===== src/rtl/mult_div_unit.sv =====
// Iterative HI/LO multiply/divide unit for the E stage of the 5-stage MIPS pipeline.
// Holds HI/LO, runs MULT*/DIV*/MTxx and raises the MD stall request for the hazard unit.
module mult_div_unit #(
    parameter int MUL_CYCLES = 5
) (
    input  logic        clk,
    input  logic        rst_n,
    input  logic        Start_E,
    input  logic [2:0]  MDOp_E,
    input  logic [31:0] SrcA_E,
    input  logic [31:0] SrcB_E,
    input  logic        MDUse_D,
    output logic [31:0] HI,
    output logic [31:0] LO,
    output logic        Busy,
    output logic        MDStall
);
    localparam int DIV_CYCLES = 32;
    localparam int CNT_W = (MUL_CYCLES > DIV_CYCLES) ? $clog2(MUL_CYCLES) : $clog2(DIV_CYCLES);
    localparam logic [CNT_W-1:0] MUL_LAST = CNT_W'(MUL_CYCLES - 1);
    localparam logic [CNT_W-1:0] DIV_LAST = CNT_W'(DIV_CYCLES - 1);

    typedef enum logic [1:0] {S_IDLE, S_MUL, S_DIV, S_FIX} state_e;

    state_e           state_q, state_d;
    logic [CNT_W-1:0] cnt_q, cnt_d;
    logic [63:0]      prod_q, prod_d;
    logic [31:0]      rem_q, rem_d;
    logic [31:0]      quo_q, quo_d;
    logic [31:0]      dvs_q, dvs_d;
    logic             negq_q, negq_d;
    logic             negr_q, negr_d;
    logic             dz_q, dz_d;
    logic [31:0]      hi_q, hi_d;
    logic [31:0]      lo_q, lo_d;

    logic        is_mul, is_div, op_signed, accept;
    logic        a_neg, b_neg;
    logic [63:0] mul_a, mul_b;
    logic [32:0] shifted;
    logic        fits;

    assign is_mul    = (MDOp_E == 3'b000) || (MDOp_E == 3'b001);
    assign is_div    = (MDOp_E == 3'b010) || (MDOp_E == 3'b011);
    assign op_signed = ~MDOp_E[0];
    assign accept    = Start_E && (state_q == S_IDLE);
    assign a_neg     = op_signed & SrcA_E[31];
    assign b_neg     = op_signed & SrcB_E[31];
    assign mul_a     = {{32{a_neg}}, SrcA_E};
    assign mul_b     = {{32{b_neg}}, SrcB_E};

    // One restoring step: the dividend MSB enters the partial remainder from quo_q.
    assign shifted = {rem_q, quo_q[31]};
    assign fits    = shifted >= {1'b0, dvs_q};

    // NOTE: sequential state is written with non-blocking assignments only, so every
    // register samples the pre-edge values regardless of process ordering.
    always_ff @(posedge clk or negedge rst_n) begin
        if (!rst_n) state_q <= S_IDLE;
        else        state_q <= state_d;
    end

    always_comb begin
        // NOTE: default first so every path assigns state_d and no latch is inferred.
        state_d = state_q;
        unique case (state_q)
            S_IDLE: begin
                if (accept && is_mul)      state_d = S_MUL;
                else if (accept && is_div) state_d = S_DIV;
            end
            S_MUL:   if (cnt_q == '0) state_d = S_IDLE;
            S_DIV:   if (cnt_q == '0) state_d = S_FIX;
            default: state_d = S_IDLE;
        endcase
    end

    always_comb begin
        cnt_d  = cnt_q;
        prod_d = prod_q;
        rem_d  = rem_q;
        quo_d  = quo_q;
        dvs_d  = dvs_q;
        negq_d = negq_q;
        negr_d = negr_q;
        dz_d   = dz_q;
        hi_d   = hi_q;
        lo_d   = lo_q;
        unique case (state_q)
            S_IDLE: begin
                if (accept && is_mul) begin
                    prod_d = mul_a * mul_b;
                    cnt_d  = MUL_LAST;
                end else if (accept && is_div) begin
                    quo_d  = a_neg ? -SrcA_E : SrcA_E;
                    dvs_d  = b_neg ? -SrcB_E : SrcB_E;
                    rem_d  = '0;
                    negq_d = a_neg ^ b_neg;
                    negr_d = a_neg;
                    dz_d   = (SrcB_E == '0);
                    cnt_d  = DIV_LAST;
                end else if (accept && MDOp_E == 3'b100) begin
                    hi_d = SrcA_E;
                end else if (accept && MDOp_E == 3'b101) begin
                    lo_d = SrcA_E;
                end
            end
            S_MUL: begin
                if (cnt_q == '0) {hi_d, lo_d} = prod_q;
                else             cnt_d = cnt_q - 1'b1;
            end
            S_DIV: begin
                rem_d = fits ? 32'(shifted - {1'b0, dvs_q}) : shifted[31:0];
                quo_d = {quo_q[30:0], fits};
                if (cnt_q != '0) cnt_d = cnt_q - 1'b1;
            end
            default: begin
                // Divide by zero reports an all-ones quotient regardless of operand signs.
                lo_d = dz_q ? '1 : (negq_q ? -quo_q : quo_q);
                hi_d = negr_q ? -rem_q : rem_q;
            end
        endcase
    end

    always_ff @(posedge clk or negedge rst_n) begin
        if (!rst_n) begin
            cnt_q  <= '0;
            prod_q <= '0;
            rem_q  <= '0;
            quo_q  <= '0;
            dvs_q  <= '0;
            negq_q <= 1'b0;
            negr_q <= 1'b0;
            dz_q   <= 1'b0;
            hi_q   <= '0;
            lo_q   <= '0;
        end else begin
            cnt_q  <= cnt_d;
            prod_q <= prod_d;
            rem_q  <= rem_d;
            quo_q  <= quo_d;
            dvs_q  <= dvs_d;
            negq_q <= negq_d;
            negr_q <= negr_d;
            dz_q   <= dz_d;
            hi_q   <= hi_d;
            lo_q   <= lo_d;
        end
    end

    always_comb begin
        HI      = hi_q;
        LO      = lo_q;
        Busy    = (state_q != S_IDLE);
        MDStall = MDUse_D && (Busy || (Start_E && (is_mul || is_div)));
    end
endmodule


===== config.mk =====
export PLATFORM = ihp-sg13g2
export DESIGN_NAME = mult_div_unit
export DESIGN_NICKNAME = d
export VERILOG_FILES = /design/src/rtl/mult_div_unit.sv
export SDC_FILE = /design/constraint.sdc
export NUM_CORES = 2
export LEC_CHECK = 0
export BUFFER_PORTS_ARGS = -buffer_cell sg13g2_buf_2
export CORE_AREA = 20 20 510 513
export DETAILED_ROUTE_END_ITERATION = 8
export DIE_AREA = 0 0 530 533
export MAX_ROUTING_LAYER = Metal4
export PLACE_DENSITY = 0.8
export SETUP_SLACK_MARGIN = 0.5
export SLEW_MARGIN = 5
export SYNTH_ARGS = -nofsm -noshare
export SYNTH_HDL_FRONTEND = slang
export SYNTH_SLANG_ARGS = --single-unit
export TNS_END_PERCENT = 50

===== constraint.sdc =====
create_clock -name clk -period 7.8 [get_ports clk]
set_clock_uncertainty 0.2 [all_clocks]
set_input_delay 0.78 -clock clk [delete_from_list [all_inputs] [get_ports clk]]
set_output_delay 0.78 -clock clk [all_outputs]
set_load 0.01 [all_outputs]

==> impl_results.md <==
* Status: complete, no violations
* Gate Count Post-Synth at 11,720
* Max Slew Vio Count at 0
* Fmax at 145.5 MHz
* Mapped Nets at 11,790
* Commonest cells post-synth: nand2_1 (1,921), xnor2_1 (1,769), o21ai_1 (1,285), buf_1 (902), a21oi_1 (731)
* Flop and latch count out of synthesis at 234
* Worst hold path class: flop to flop
* Initial Util at 54.88%
* Most common flop cell mapped by yosys: dfrbpq_1
* FF-to-FF Start: dvs_q[0]$_DFFE_PN0P_
* GRT Max-Usage Layer: Metal2
* Die height at 533 um
* DIE AREA at 282,500 um2
* Iter 0 DRT Violations at 5,726
* Clock sink count at 234
* Multi-input combinational cell area at 100,600 um2
* GR Util Metal3 at 22.47%
* Total GRT Usage at 18.09%
* Layout cell share with drive strength beyond 1 at 2.254%
* Worst rel slew slack at 65.14%
* Vias at 76,400
* Sequential cell area fraction in the yosys report at 8.750%
* Vias in the first global route at 69,380
* Mapped Avg Cell Area at 11.18 um2
* Placer Congestion at 0.7025
* RSZ-0062 raised after global routing: false
* TritonCTS buffer count at 39
* Hold Startpoint: prod_q[58]$_DFFE_PN0P_
* Crit end category: flop
* Buffer levels on the longest clock path at 3
* Nets at 11,290
* Core Region at 238,700 um2
* Worst-case register-to-register setup slack at 1960 ps
* Drt first pass iters at 5
* Metal2 Usage GRT at 29.99%
* Sequential Area at 11,460 um2
* Final setup violation count at 0
* Post-synth cell types at 39
* Worst setup path category: input pin to flop
* Worst setup SP type: input pin
* Port bufs at 136
* Pins over their fanout limit at 0
* Post-Layout Inst Area at 123,100 um2
* Fin crit share at 88.09%
* Die Wd at 530 um
* Worst path bufs/invs at 5
* Ys Warns at 1
* Most common cell in the synthesized netlist: nand2_1
* Vias per cell at 6.806
* Setup TNS at 0 ps
* Placed cell count at 11,170
* Crit path DAT at 6800 ps
* Htree depth at 3
* First-pass GRT wire length at 461.6 mm
* FF-to-FF path depth at 34
* Routed Antenna Nets at 0
* Layout area overhead at -6.025%
* GR Metal4 Demand/Resource at 0.7919%
* Levels on crit path at 36
* Required @ worst endpoint at 7730 ps
* Post-DP HPWL at 263.3 mm
* FF-to-FF End: rem_q[19]$_DFFE_PN0P_
* Top post-synthesis cells by area: xnor2_1 (20%), nand2_1 (11%), o21ai_1 (8.9%)
* Largest net degree at the start of global routing at 9
* Top delay family on crit path: compound AO/OA/AOI/OAI gates
* Worst-Skew Late Latency at 260 ps
* Layout fillers at 14,460
* Final min period at 6871 ps
* Largest area contributor in the netlist: xnor2_1
* Slew @ Worst Pin at 874.0 ps
* Grt ovf at 0
* WL/cell at 27.12 um
* CP Launch Point: SrcA_E[2]
* Final-report hold violation count at 0
* TAP cells at 0
* DRC at 0
* Max stage delay on crit path at 290 ps
* Setup crit end: prod_q[63]$_DFFE_PN0P_
* DRT Wirelength at 304.4 mm
* Rows at 129
* Cell Area, Synth at 131,000 um2
* MaxCap Viol Count at 0
* Initial antenna violation count at 2
* Clock transition at path regs at 20 ps
* Ports at 137
* CP dominant cell by count: o21ai_1
* Post-DP Area at 121,100 um2
* Slowest CP cell: xnor2_1
* CTS tree: built
* Root Driver: buf_16
* Crit path max fanout at 7
* Non-Filler Instances at 11,230
* Yosys top cell area share at 19.60%
## metrics by stage
step	hold slack, ps	worst slack (ps)	util, %
3_5_place_dp	75.77	672.8	50.73
3_3_place_gp	72.73	934.7	50.73
4_1_cts	82.80	945.8	51.53
5_1_grt	92.38	502.0	51.57
6_report	79.37	928.9	51.57
2_1_floorplan	62.36	2381	-
## cells by family (layout without fill, tap and decap cells)
| family | Yosys count | count (layout) | synth area share [%] |
|---|---|---|---|
| AOI/OAI and AO/OA | 2767 | 2767 | 20.98 |
| xor gates and xnor gates | 2354 | 2354 | 26.08 |
| buffers and inverters | 1818 | 1321 | 14.47 |
| DFF | 234 | 234 | 8.750 |
| muxes | 46 | 46 | 0.6371 |
| other | 0 | 1 | 0 |
| and+or+nand+nor | 4502 | 4502 | 29.09 |
## area by class of cell
cell class / instances / area share, %
Clock buffer: 42 / 1.547
Timing Repair Buffer: 1023 / 6.291
Antenna cell: 1 / 0.004421
Sequential cell: 234 / 9.310
Multi-Input combinational cell: 9669 / 81.71
Inverter: 256 / 1.138
## how the worst min path moves through the flow
| stage | to | slack, ps | cells after the start |
|---|---|---|---|
| global placement | HI[7]$_DFFE_PN0P_ | 70 | 2 |
| detailed placement | HI[27]$_DFFE_PN0P_ | 80 | 2 |
| CTS | prod_q[58]$_DFFE_PN0P_ | 80 | 2 |
| global route | prod_q[45]$_DFFE_PN0P_ | 90 | 2 |
| finish | prod_q[58]$_DFFE_PN0P_ | 80 | 2 |
| floorplan | prod_q[54]$_DFFE_PN0P_ | 60 | 2 |
## worst reg2reg max path: cells and delay by family (launching register included)
family,cells,stage delay [ps]
XOR/XNOR,1,120
AND/OR/NAND/NOR,11,1480
AO/OA/AOI/OAI,20,3230
buffers and inverters,2,460
flip-flops,1,220
## per-layer routing
metal | routed length (um) | vias to the layer above
Metal1 | - | 37600
Metal2 | 136200 | 34610
Metal3 | 142500 | 4194
Metal4 | 25690 | 0
Metal5 | 0 | -
## layout by cell type, fill, tap and decap left out, types with 234 or more instances in the layout
master / netlist / final
nand2_1: 1921 / 1921
xnor2_1: 1769 / 1769
o21ai_1: 1285 / 1285
buf_1: 902 / 852
a21oi_1: 731 / 731
nor2_1: 695 / 695
xor2_1: 585 / 585
a22oi_1: 311 / 311
a21o_1: 310 / 310
nand4_1: 287 / 287
inv_1: 252 / 252
and2_1: 236 / 236
dfrbpq_1: 234 / 234
## flip-flops by register name, indices dropped and copies added (netlist names)
name     count
state_q      2
quo_q       32
rem_q       32
HI          32
prod_q      64
negr_q       1
cnt_q        5
LO          32
negq_q       1
dz_q         1
dvs_q       32
## timing repair
action / 4_1_cts / 5_1_grt
endpoints found under the setup margin: 0 / 7
hold buffers: 0 / 0
endpoints found under the hold margin: 0 / 0
resized for setup: 0 / 1
setup buffers: 0 / 11
Power is left out: the tool's default activity adds up to more than one toggle a clock period on the data nets, which glitch-free logic cannot reach.
